## src/rtl/cla_seq_arb.sv

```systemverilog
// Two-requester round-robin adder that runs a WIDTH-bit add one nibble per cycle through an external 4-bit CLA slice.
// Grant to rsp_valid takes NIB+1 cycles; the result holds in DONE until rsp_ready; requesters stall (ready=0) while busy.
module cla_seq_arb #(
  parameter int WIDTH = 16
) (
  input  logic             wb_clk_i,
  input  logic             wb_rst_i,
  input  logic             req0_valid,
  output logic             req0_ready,
  input  logic [WIDTH-1:0] req0_a,
  input  logic [WIDTH-1:0] req0_b,
  input  logic             req0_cin,
  input  logic             req1_valid,
  output logic             req1_ready,
  input  logic [WIDTH-1:0] req1_a,
  input  logic [WIDTH-1:0] req1_b,
  input  logic             req1_cin,
  output logic             rsp_valid,
  input  logic             rsp_ready,
  output logic [WIDTH-1:0] rsp_sum,
  output logic             rsp_cout,
  output logic             rsp_id,
  output logic [3:0]       slice_a,
  output logic [3:0]       slice_b,
  output logic             slice_cin,
  input  logic [3:0]       slice_s,
  input  logic             slice_cout
);

  localparam int NIB = WIDTH / 4;
  localparam int IW  = (NIB > 1) ? $clog2(NIB) : 1;

  typedef enum logic [1:0] {IDLE, RUN, DONE} state_t;

  state_t           state, state_nx;
  logic [WIDTH-1:0] a_q, b_q, acc_q, acc_nx;
  logic [WIDTH-1:0] a_sh, b_sh, nib_mask;
  logic [IW-1:0]    idx_q;
  logic             carry_q, id_q, last_q;
  logic             grant, gnt_id, last_nib;

  // Round-robin only matters on a tie; last_q resets to 1 so requester 0 wins first.
  assign grant    = (state == IDLE) && !wb_rst_i && (req0_valid || req1_valid);
  assign gnt_id   = (req0_valid && req1_valid) ? ~last_q : req1_valid;
  assign last_nib = (idx_q == IW'(NIB - 1));

  assign a_sh     = a_q >> {idx_q, 2'b00};
  assign b_sh     = b_q >> {idx_q, 2'b00};
  assign nib_mask = WIDTH'(4'hF) << {idx_q, 2'b00};
  assign acc_nx   = (acc_q & ~nib_mask) | (WIDTH'(slice_s) << {idx_q, 2'b00});

  always_ff @(posedge wb_clk_i) begin
    if (wb_rst_i) state <= IDLE;
    else          state <= state_nx;
  end

  always_comb begin
    state_nx = state;
    case (state)
      IDLE:    if (grant) state_nx = RUN;
      RUN:     if (last_nib) state_nx = DONE;
      DONE:    if (rsp_ready) state_nx = IDLE;
      default: state_nx = IDLE;
    endcase
  end

  always_comb begin
    req0_ready = grant && !gnt_id;
    req1_ready = grant && gnt_id;
    rsp_valid  = (state == DONE);
    slice_a    = 4'h0;
    slice_b    = 4'h0;
    slice_cin  = 1'b0;
    if (state == RUN) begin
      slice_a   = a_sh[3:0];
      slice_b   = b_sh[3:0];
      slice_cin = carry_q;
    end
  end

  // The sum builds up in acc_q so the visible result stays frozen until the last nibble lands.
  always_ff @(posedge wb_clk_i) begin
    if (wb_rst_i) begin
      a_q      <= '0;
      b_q      <= '0;
      acc_q    <= '0;
      carry_q  <= 1'b0;
      idx_q    <= '0;
      id_q     <= 1'b0;
      last_q   <= 1'b1;
      rsp_sum  <= '0;
      rsp_cout <= 1'b0;
      rsp_id   <= 1'b0;
    end else if (grant) begin
      a_q     <= gnt_id ? req1_a : req0_a;
      b_q     <= gnt_id ? req1_b : req0_b;
      carry_q <= gnt_id ? req1_cin : req0_cin;
      idx_q   <= '0;
      id_q    <= gnt_id;
      last_q  <= gnt_id;
    end else if (state == RUN) begin
      acc_q   <= acc_nx;
      carry_q <= slice_cout;
      idx_q   <= idx_q + 1'b1;
      if (last_nib) begin
        rsp_sum  <= acc_nx;
        rsp_cout <= slice_cout;
        rsp_id   <= id_q;
      end
    end
  end

endmodule
```

## config.mk

```make
export PLATFORM = ihp-sg13g2
export DESIGN_NAME = cla_seq_arb
export DESIGN_NICKNAME = d
export VERILOG_FILES = /design/src/rtl/cla_seq_arb.sv
export SDC_FILE = /design/constraint.sdc
export NUM_CORES = 1
export LEC_CHECK = 0
export ABC_AREA = 1
export BUFFER_PORTS_ARGS = -buffer_cell sg13g2_buf_2
export CAP_MARGIN = 10
export CORE_ASPECT_RATIO = 0.7
export CORE_MARGIN = 24
export CORE_UTILIZATION = 25
export CTS_CLUSTER_DIAMETER = 80
export CTS_CLUSTER_SIZE = 7
export DETAILED_ROUTE_END_ITERATION = 8
export PLACE_DENSITY = 0.42
export SLEW_MARGIN = 10
export SYNTH_ARGS = -nofsm -noshare
export SYNTH_HDL_FRONTEND = slang
export SYNTH_SLANG_ARGS = --single-unit
```

## constraint.sdc

```tcl
create_clock -name wb_clk_i -period 2.32 [get_ports wb_clk_i]
set_input_delay 0.464 -clock wb_clk_i [delete_from_list [all_inputs] [get_ports wb_clk_i]]
set_output_delay 0.464 -clock wb_clk_i [all_outputs]
set_load 0.02 [all_outputs]
```

==> impl_metrics.py, run 1 <==
metrics = {
    "run_status": {
        "status": "complete, but fails checks",
        "violations": "fanout limit",
    },
    "synthesis": {
        "yosysSeqAreaShare_pct": 51.1,
        "avgSynthCellArea_um2": 15.3,
        "synth_warnings": 1,
        "yosysUniqueCellTypes": 24,
        "ys_seq_elements": 70,
        "synthCells": 438,
        "syn_area_um2": 6710,
    },
    "global_route": {
        "grt.busiest_layer": "Metal2",
        "grt_max_degree": 17,
        "metal4_usage_pct": 0,
        "grt_pass1_wl_um": 26800,
        "antenna_found_initial": 0,
        "grtUsagemetal2_pct": 12.2,
        "grt_pass1_vias": 3846,
        "grt_use_total_pct": 5.39,
        "grt_use_metal3_pct": 9.66,
        "grt.overflow.total": 0,
    },
    "critical_path": {
        "start_kind": "flop",
        "cp-end-kind": "output pin",
        "crit_required_ns": 1.86,
        "critPathKind": "reg -> out",
        "rrSetupSlack_ns": 1.03,
        "crit_arrival_ns": 1.48,
        "reg2reg_depth": 8,
        "crit_fanout": 8,
        "r2r_start": "state[0]$_SDFFE_PP0P_",
        "rr_endpoint": "rsp_sum[1]$_SDFFE_PP0P_",
    },
    "sta": {
        "slew_viol_final": 0,
        "maxSlewHeadroom_pct": 86.5,
        "setup_viol": 0,
        "fmaxAchievable_mhz": 513,
        "setup-tns-final_ns": 0,
        "rsz0062_at_grt": "false",
        "worst_pin_slew_ns": 0.338,
        "fin_crit_sh_pct": 84.0,
        "worst_slack_ns": 0.372,
        "drv_fanout": 1,
        "period_needed_ns": 1.95,
        "clock_skew_ns": 0.0110,
        "hold_viol": 0,
    },
    "power": {
        "ir_drop_mv": 8.05,
        "p_total_w": 0.00357,
        "power_density_nw_per_um2": 398,
        "leakage_nw": 1090,
    },
    "clocking": {
        "hold_buffers": 0,
        "clock-sinks": 70,
        "cts_made_buffers": 17,
        "ctsHtreeMaxLevel": 4,
        "tritoncts": "built",
        "clk_pin_slew_ns": 0.03,
        "clock_latency_ns": 0.30,
        "ctsResizeCount": 0,
        "clockBufferDepth": 2,
        "cts_root_buffer": "buf_8",
        "post-cts-setup-buffers": 0,
    },
    "floorplan": {
        "die_area_um2": 45100,
        "taps": 0,
        "io_pins": 106,
        "die_h_um": 185,
        "start_util_pct": 25.9,
        "coreArea_um2": 25800,
        "die_w_um": 244,
        "rows": 35,
    },
    "routing": {
        "drt_wl_total_um": 17700,
        "wl_metal4_um": 162,
        "wl_per_cell_um": 27.2,
        "detail-route-antenna-nets": 0,
        "dr_total_vias": 3466,
        "routed-wl-metal3_um": 8720,
        "drt_iter0_markers": 106,
        "dr.pass1.iters": 4,
        "wl_metal2_um": 8870,
        "avgViaCountPerCell": 5.31,
        "route.detailed.drc": 0,
    },
    "place": {
        "place_congestion": 0.510,
        "post-place-ws_ns": 0.627,
        "portBuffers": 105,
        "dpl.hpwl_um": 14500,
    },
    "final_layout": {
        "fillers": 1746,
        "seqCellArea_um2": 3430,
        "nNetsFinal": 721,
        "diodes": 0,
        "final_common_cell": "buf_2",
        "final_cell_mix": "105 x buf_2, 80 x a21oi_1, 70 x dfrbpq_1, 70 x tiehi, 67 x nor2b_1",
        "area_delta_synth_final_pct": 33.6,
        "multi_input_area_um2": 2800,
        "fin_util_pct": 34.7,
        "drive_gt1_share_pct": 20.2,
    },
    "worst_hold_path": {
        "min_from": "id_q$_SDFFE_PP0P_",
        "min-delay-path-class": "reg -> reg",
        "hold-path-endpoint": "rsp_id$_SDFFE_PP0P_",
        "hold_path_depth": 2,
    },
    "run": {
        "drv_cap": 0,
    },
}
worst max-delay path by stage:
stage                                      from         end  slack [ns]
final                     idx_q[0]$_SDFFE_PP0P_  slice_b[3]        0.37
after global routing      idx_q[1]$_SDFFE_PP0P_  slice_b[3]        0.20
after CTS                 idx_q[0]$_SDFFE_PP0P_  slice_b[3]        0.30
after detailed placement  idx_q[0]$_SDFFE_PP0P_  slice_b[3]        0.63
after global placement               req0_valid  req1_ready        0.67
after floorplan                        wb_rst_i  req1_ready        0.90
synth_stat cells:
library cell / instances / area, um2
a21o_1: 1 / 12.7
a21oi_1: 80 / 726
a21oi_2: 1 / 14.5
a22oi_1: 22 / 239
buf_1: 17 / 123
buf_2: 8 / 72.6
buf_4: 1 / 14.5
buf_8: 5 / 118
dfrbpq_1: 70 / 3430
inv_1: 23 / 125
inv_2: 1 / 7.26
inv_4: 1 / 10.9
nand2_1: 43 / 312
nand2_2: 1 / 10.9
nand2b_1: 1 / 9.07
nand3_1: 6 / 54.4
nor2_1: 10 / 72.6
nor2_2: 5 / 54.4
nor2b_1: 67 / 608
nor3_1: 6 / 54.4
nor3_2: 1 / 16.3
o21ai_1: 66 / 599
tiehi: 1 / 7.26
xnor2_1: 1 / 14.5
logic make-up after synthesis:
family                 share of synthesized area (%)
other                                          0.108
AO/OA/AOI/OAI                                   23.7
XOR/XNOR                                       0.216
AND/OR/NAND/NOR                                 17.8
flip-flops                                      51.1
buffers and inverters                           7.04
layer usage:
metal   vias to the layer above  part of all wire (%)
Metal5                        -                     0
Metal4                        0                  0.91
Metal3                       24                    49
Metal2                     1543                    50
Metal1                     1899                     -
layout make-up:
type | count | area share (%)
multi-input cells | 311 | 31.2
repair buffers | 150 | 14.3
inverters | 25 | 1.60
flip-flops and latches | 70 | 38.3
clock buffers | 17 | 8.36
tie cells | 70 | 5.67
clock inverters | 10 | 0.607
where the power goes:
part / internal, W / switching (W) / total [W]
combinational: 0.000128 / 0.000198 / 0.000326
sequential: 0.00173 / 0.0000282 / 0.00176
clock: 0.00104 / 0.000437 / 0.00148
total: 0.00290 / 0.000664 / 0.00357
sequential cells by signal, indices dropped and copies added (netlist names):
signal	count
idx_q	2
rsp_id	1
a_q	16
carry_q	1
acc_q	13
b_q	16
last_q	1
id_q	1
state	2
rsp_sum	16
rsp_cout	1
critical path, stage by stage (launching register included):
cell	delay, ns
dfrbpq_1	0.23
inv_1	0.16
nand2_1	0.14
inv_1	0.10
buf_1	0.21
a22oi_1	0.10
a21oi_1	0.12
buf_2	0.13
per-stage QoR:
step           cell area (um2)  instances  hold slack, ns
2_1_floorplan             7210        507           0.265
3_3_place_gp              8160        626           0.297
3_5_place_dp              8160        626           0.300
4_1_cts                   8960        653           0.308
5_1_grt                   8960        653           0.320
6_report                  8960        653           0.303
(Power assumes the default switching activity.)
==> run 2, diff against run 1 <==
- ABC_AREA: 1 -> 0
- PLACE_DENSITY: 0.42 -> 0.43
- clock period: 2.32 -> 1.6 ns (I/O delays scaled with it)
==> run 2 against run 1 <==
- the run still ends with fanout limit unresolved
- sequential share of layout area decreased by 0.56 points
- die area decreased by 0.11%
- final cell count decreased by 8.3%
- flip-flop and latch count decreased by 1
- synthesized cell count decreased by 13%
==> impl_metrics.py, run 2 <==
metrics = {
    "sta": {
        "period_needed_ns": 1.42,
        "rsz0062_at_grt": "false",
        "worst_pin_slew_ns": 0.254,
        "clock_skew_ns": 0.0136,
        "maxSlewHeadroom_pct": 89.9,
        "hold_viol": 0,
        "slew_viol_final": 0,
        "fmaxAchievable_mhz": 702,
        "fin_crit_sh_pct": 89.0,
        "drv_fanout": 1,
        "setup_viol": 0,
        "setup-tns-final_ns": 0,
    },
    "critical_path": {
        "crit_required_ns": 1.28,
        "reg2reg_depth": 7,
        "critPathMaxStageDelay_ns": 0.33,
        "cp-end-kind": "output pin",
        "crit_cells": 4,
        "cp_cell_sequence": "buf_8 -> mux4_1 -> and2_1 -> buf_2",
        "slowest_stage": "dfrbpq_1",
        "crit_arrival_ns": 1.10,
        "start_kind": "flop",
        "critPathKind": "reg -> out",
        "crit_fanout": 8,
        "cp_num_buf_inv": 2,
        "path_delay_family": "flip-flops",
    },
    "clocking": {
        "post-cts-setup-buffers": 0,
        "hold_buffers": 0,
        "ctsHtreeMaxLevel": 4,
        "clock_latency_ns": 0.30,
        "clk_pin_slew_ns": 0.03,
        "cts_root_buffer": "buf_8",
        "cts_made_buffers": 17,
        "clockBufferDepth": 2,
        "clock-sinks": 69,
        "tritoncts": "built",
    },
    "power": {
        "p_total_w": 0.00514,
        "comb_power_share_pct": 9.2,
        "switching_share_pct": 18.2,
        "intPower_w": 0.00421,
        "power_density_nw_per_um2": 573,
        "ir_drop_mv": 5.20,
        "sequentialPowerShare_pct": 48.9,
        "pwr-share-clk_pct": 41.9,
        "p_switching_w": 0.000933,
        "leakage_nw": 1100,
    },
    "synthesis": {
        "synth.most_common_cell": "dfrbpq_1",
        "synth_mux_area_share_pct": 4.55,
        "synth_common_cells": "69 x dfrbpq_1, 63 x o21ai_1, 57 x a21oi_1",
        "avgSynthCellArea_um2": 17.6,
        "synth-simple-area-share_pct": 13.4,
        "ys_seq_elements": 69,
        "synthTopCellsByArea": "dfrbpq_1 50%, o21ai_1 8.5%, a21oi_1 7.7%, a21o_1 5.3%, nand2_1 5.0%",
        "synth.largest_area_cell": "dfrbpq_1",
        "yosysSeqAreaShare_pct": 50.5,
        "synthCells": 380,
        "syn_area_um2": 6700,
        "synth_xor_area_share_pct": 0.433,
        "synth_top_area_share_pct": 50.5,
        "synth_warnings": 1,
        "synth_compound_area_share_pct": 24.3,
        "synth_top_flop_cell": "dfrbpq_1",
        "synth_comb_area_leader": "compound AO/OA/AOI/OAI gates",
        "yosysUniqueCellTypes": 27,
    },
    "run_status": {
        "status": "complete, but fails checks",
        "violations": "fanout limit",
    },
    "routing": {
        "avgViaCountPerCell": 5.24,
        "wl_per_cell_um": 28.3,
        "route.detailed.drc": 0,
        "drt_wl_total_um": 16900,
        "detail-route-antenna-nets": 0,
        "drt_iter0_markers": 72,
        "dr.pass1.iters": 4,
        "dr_total_vias": 3140,
    },
    "global_route": {
        "grt_use_total_pct": 5.07,
        "grt.overflow.total": 0,
        "grt_use_metal3_pct": 9.38,
        "grtUsagemetal2_pct": 11.0,
        "antenna_found_initial": 0,
        "grt_pass1_wl_um": 25100,
        "grt_pass1_vias": 3523,
        "grt.busiest_layer": "Metal2",
        "grt_max_degree": 17,
        "metal4_usage_pct": 0,
    },
    "floorplan": {
        "start_util_pct": 25.9,
        "die_area_um2": 45100,
        "die_h_um": 185,
        "rows": 35,
        "die_w_um": 244,
        "taps": 0,
        "coreArea_um2": 25800,
        "io_pins": 106,
    },
    "place": {
        "placed_cells": 571,
        "portBuffers": 105,
        "place_congestion": 0.543,
        "dpl.hpwl_um": 13700,
    },
    "final_layout": {
        "area_delta_synth_final_pct": 33.9,
        "nNetsFinal": 666,
        "top_regs": "a_q (16), b_q (16), rsp_sum (16)",
        "final_cell_mix": "108 x buf_2, 69 x tiehi, 68 x dfrbpq_1",
        "diodes": 0,
        "drive_gt1_share_pct": 26.2,
        "final_common_cell": "buf_2",
        "fillers": 1701,
        "fin_cells": 599,
    },
    "run": {
        "drv_cap": 0,
    },
    "worst_hold_path": {
        "hold_path_depth": 3,
        "min-delay-path-class": "in -> reg",
    },
}
run 2: changes by cell type after synthesis, sizes merged, moves of 9 or more:
cell | previous run | this run
a21o | 1 | 28
a21oi | 81 | 68
a22oi | 22 | 1
and2 | 0 | 11
inv | 25 | 6
nand2 | 44 | 57
nand2b | 1 | 11
nor2 | 15 | 6
nor2b | 67 | 1
run 2: cell families after synthesis:
kind of cell | Yosys count
buffers and inverters | 39
muxes | 8
other | 1
xor gates and xnor gates | 2
and+or+nand+nor | 100
DFF | 69
AOI/OAI and AO/OA | 161
run 2: final cells by class:
| cell class | instances | area (um2) | share of cell area [%] |
|---|---|---|---|
| Sequential cell | 69 | 3380 | 37.7 |
| Timing Repair Buffer | 156 | 1380 | 15.4 |
| Multi-Input combinational cell | 271 | 2860 | 31.9 |
| Inverter | 6 | 32.7 | 0.364 |
| Tie cell | 69 | 501 | 5.58 |
| Clock inverter | 11 | 59.9 | 0.668 |
| Clock buffer | 17 | 749 | 8.36 |
run 2: path summary, 6_finish.rpt:
check,endpoint,start,slack (ns)
hold / removal,rsp_cout$_SDFFE_PP0P_,slice_cout,0.20
hold reg to reg,rsp_sum[1]$_SDFFE_PP0P_,acc_q[1]$_SDFFE_PP0P_,0.28
setup reg to reg,a_q[10]$_SDFFE_PP0P_,state[0]$_SDFFE_PP0P_,0.34
setup / recovery,slice_a[3],idx_q[1]$_SDFFE_PP0P_,0.18
run 2: worst min-delay path, cell delays in order:
cell     delay [ns]
buf_2          0.06
nand2_1        0.03
a21oi_1        0.05
run 2: repair_timing:
item / CTS / global route
resized for setup: 0 / 1
setup endpoints to repair: 0 / 3
endpoints found under the hold margin: 0 / 0
run 2: routing by layer:
metal   wire [um]  part of all wire, %  vias up
Metal3       8480                   50       11
Metal5          0                    0        -
Metal1          -                    -     1745
Metal4         70                 0.41        0
Metal2       8380                   50     1384
run 2: stage by stage:
step / utilization, % / hold slack, ns / setup WS [ns] / cell area, um2
6_report: 34.7 / 0.197 / 0.176 / 8970
3_5_place_dp: 31.6 / 0.282 / 0.165 / 8160
3_3_place_gp: 31.6 / 0.276 / 0.187 / 8160
2_1_floorplan: - / 0.262 / 0.462 / 7190
4_1_cts: 34.7 / 0.178 / 0.0232 / 8970
5_1_grt: 34.7 / 0.161 / 0.0250 / 8970
run 2: power by group through the flow:
stage | sequential [W] | combinational (W) | clock [W]
floorplan | 0.00251 | 0.000328 | 0
global placement | 0.00253 | 0.000473 | 0
finish | 0.00251 | 0.000471 | 0.00215
CTS | 0.00251 | 0.000476 | 0.00220
detailed placement | 0.00253 | 0.000473 | 0
global route | 0.00252 | 0.000530 | 0.00228
==> run 3, diff against run 2 <==
- CTS_BUF_LIST: not set -> sg13g2_buf_2 sg13g2_buf_4 sg13g2_buf_8
- PLACE_DENSITY: 0.43 -> 0.42
- clock period: 1.6 -> 1.5 ns (I/O delays scaled with it)
==> run 3 against run 2 <==
- the flow still finishes with violations (fanout limit)
- clock skew shrank 0.010 ns
- final cell count shrank 0.33%
- global-route usage about the same
- clock-buffer cell count did not move
- sequential power is 7% higher
- core utilization is 1.4 points lower
- wire length down 1.6%
- final area fell by 4.1%
- critical path type unchanged
- largest cell class unchanged
- hold slack gained 0.054 ns
- largest power group unchanged
- sequential share of layout area grew 1.6 points
==> impl_metrics.py, run 3 (synthesized netlist as in run 2, its figures left out) <==
metrics = {
    "run_status": {
        "violations": "fanout limit",
        "status": "complete, but fails checks",
    },
    "run": {
        "drv_cap": 0,
    },
    "sta": {
        "setup-tns-final_ns": 0,
        "drv_fanout": 1,
        "period_needed_ns": 1.39,
        "setup_viol": 0,
        "hold_viol": 0,
        "worst_slack_ns": 0.107,
        "worst_pin_slew_ns": 0.231,
        "rsz0062_at_grt": "false",
        "fin_crit_sh_pct": 92.9,
        "fmaxAchievable_mhz": 718,
        "maxSlewHeadroom_pct": 90.8,
        "slew_viol_final": 0,
        "clock_skew_ns": 0.00319,
    },
    "power": {
        "sequentialPowerShare_pct": 58.6,
        "pwr-share-clk_pct": 30.4,
        "p_switching_w": 0.000860,
        "ir_drop_mv": 9.53,
        "power_density_nw_per_um2": 532,
        "switching_share_pct": 18.8,
        "comb_power_share_pct": 11.0,
        "intPower_w": 0.00371,
        "leakage_nw": 1110,
    },
    "final_layout": {
        "stdcell_area_um2": 8600,
        "diodes": 0,
        "fin_cells": 597,
        "drive_gt1_share_pct": 26.8,
        "final_common_cell": "buf_2",
        "area_delta_synth_final_pct": 28.4,
        "top_regs": "a_q (16), b_q (16), rsp_sum (16)",
        "final_cell_mix": "112 x buf_2, 69 x dfrbpq_1, 69 x tiehi",
        "fillers": 1738,
        "nNetsFinal": 664,
    },
    "critical_path": {
        "slowest_stage": "dfrbpq_1",
        "r2r_start": "idx_q[0]$_SDFFE_PP0P_",
        "rrSetupSlack_ns": 0.21,
        "critPathMaxStageDelay_ns": 0.29,
        "crit_arrival_ns": 1.09,
        "crit_required_ns": 1.20,
        "cp_cell_sequence": "buf_8 -> mux4_1 -> and2_1 -> buf_2",
        "critPathKind": "reg -> out",
        "reg2reg_depth": 6,
        "crit_fanout": 7,
        "cp-end-kind": "output pin",
        "start_kind": "flop",
        "rr_endpoint": "rsp_sum[6]$_SDFFE_PP0P_",
    },
    "floorplan": {
        "taps": 0,
        "coreArea_um2": 25800,
        "rows": 35,
        "start_util_pct": 25.9,
        "die_h_um": 185,
        "die_area_um2": 45100,
        "die_w_um": 244,
        "io_pins": 106,
    },
    "global_route": {
        "antenna_found_initial": 0,
        "grt_pass1_wl_um": 24800,
        "grt_max_degree": 17,
        "grt_pass1_vias": 3540,
        "grt.overflow.total": 0,
        "grt_use_total_pct": 5.04,
    },
    "routing": {
        "dr.pass1.iters": 4,
        "drt_iter0_markers": 57,
        "route.detailed.drc": 0,
        "drt_wl_total_um": 16700,
        "dr_total_vias": 3133,
        "avgViaCountPerCell": 5.25,
        "wl_per_cell_um": 27.9,
        "detail-route-antenna-nets": 0,
    },
    "worst_hold_path": {
        "min-delay-path-class": "in -> reg",
        "min_from": "slice_cout",
        "hold-path-endpoint": "rsp_cout$_SDFFE_PP0P_",
        "hold_path_depth": 3,
    },
    "clocking": {
        "ctsHtreeMaxLevel": 4,
        "tritoncts": "built",
        "cts_made_buffers": 17,
        "cts_root_buffer": "buf_8",
        "clock-sinks": 69,
        "clock_latency_ns": 0.23,
        "clockBufferDepth": 2,
        "clk_pin_slew_ns": 0.03,
        "hold_buffers": 0,
        "post-cts-setup-buffers": 0,
    },
    "place": {
        "dpl.hpwl_um": 13700,
        "portBuffers": 105,
        "placed_cells": 569,
        "place_congestion": 0.545,
        "post-place-ws_ns": 0.0750,
        "dpl_cell_area_um2": 8140,
    },
}
[run 3: cell count changes in the layout (fill, tap and decap cells not counted)]
cell and change:
buf_16 -16, buf_2 +4, buf_4 +1, dfrbpq_1 +1
buf_8 +15, dfrbpq_2 -1, buf_1 -6
[run 3: layout make-up]
cell class | count | area (um2) | share of cell area, %
multi-input combinational | 271 | 2860 | 33.2
clock buffer | 17 | 401 | 4.66
sequential | 69 | 3380 | 39.3
clock inverter | 11 | 59.9 | 0.696
tie | 69 | 501 | 5.82
inverter | 6 | 32.7 | 0.380
timing repair buffer | 154 | 1370 | 15.9
[run 3: power by group through the flow]
stage          Sequential, W  Clock (W)  Combinational [W]
3_5_place_dp         0.00271          0           0.000506
4_1_cts              0.00268    0.00143           0.000508
3_3_place_gp         0.00271          0           0.000502
6_report             0.00268    0.00139           0.000502
5_1_grt              0.00269    0.00151           0.000564
2_1_floorplan        0.00268          0           0.000350
[run 3: worst max-delay path by stage]
stage	from	endpoint
floorplan	idx_q[0]$_SDFFE_PP0P_	slice_a[0]
global placement	req0_valid	a_q[11]$_SDFFE_PP0P_
detailed placement	idx_q[0]$_SDFFE_PP0P_	rsp_sum[6]$_SDFFE_PP0P_
CTS	idx_q[0]$_SDFFE_PP0P_	rsp_sum[7]$_SDFFE_PP0P_
global route	idx_q[0]$_SDFFE_PP0P_	slice_a[1]
finish	idx_q[0]$_SDFFE_PP0P_	slice_a[3]
[run 3: layer usage]
layer,GRT usage [%],vias to the layer above,routed length [um],part of all wire [%]
Metal2,10.5,1384,7800,47
Metal5,0,-,0,0
Metal1,-,1741,-,-
Metal4,0,0,34,0.20
Metal3,9.68,8,8830,53
[run 3: stage by stage]
| stage | util [%] | total power [W] | hold WS [ns] |
|---|---|---|---|
| 6_report | 33.3 | 0.00457 | 0.251 |
| 5_1_grt | 33.3 | 0.00477 | 0.244 |
| 4_1_cts | 33.3 | 0.00462 | 0.238 |
| 3_5_place_dp | 31.5 | 0.00321 | 0.286 |
| 3_3_place_gp | 31.5 | 0.00321 | 0.279 |
| 2_1_floorplan | - | 0.00303 | 0.262 |
[run 3: critical path: cells and delay by family, from the launching register on]
family / cells / cell delay, ns
AND/OR/NAND/NOR: 1 / 0.09
buffers and inverters: 2 / 0.26
multiplexers: 1 / 0.23
flip-flops: 1 / 0.29
[run 3: timing repair]
item,in CTS,in global routing
setup endpoints to repair,0,5
gates resized for setup,0,1
endpoints found under the hold margin,0,0
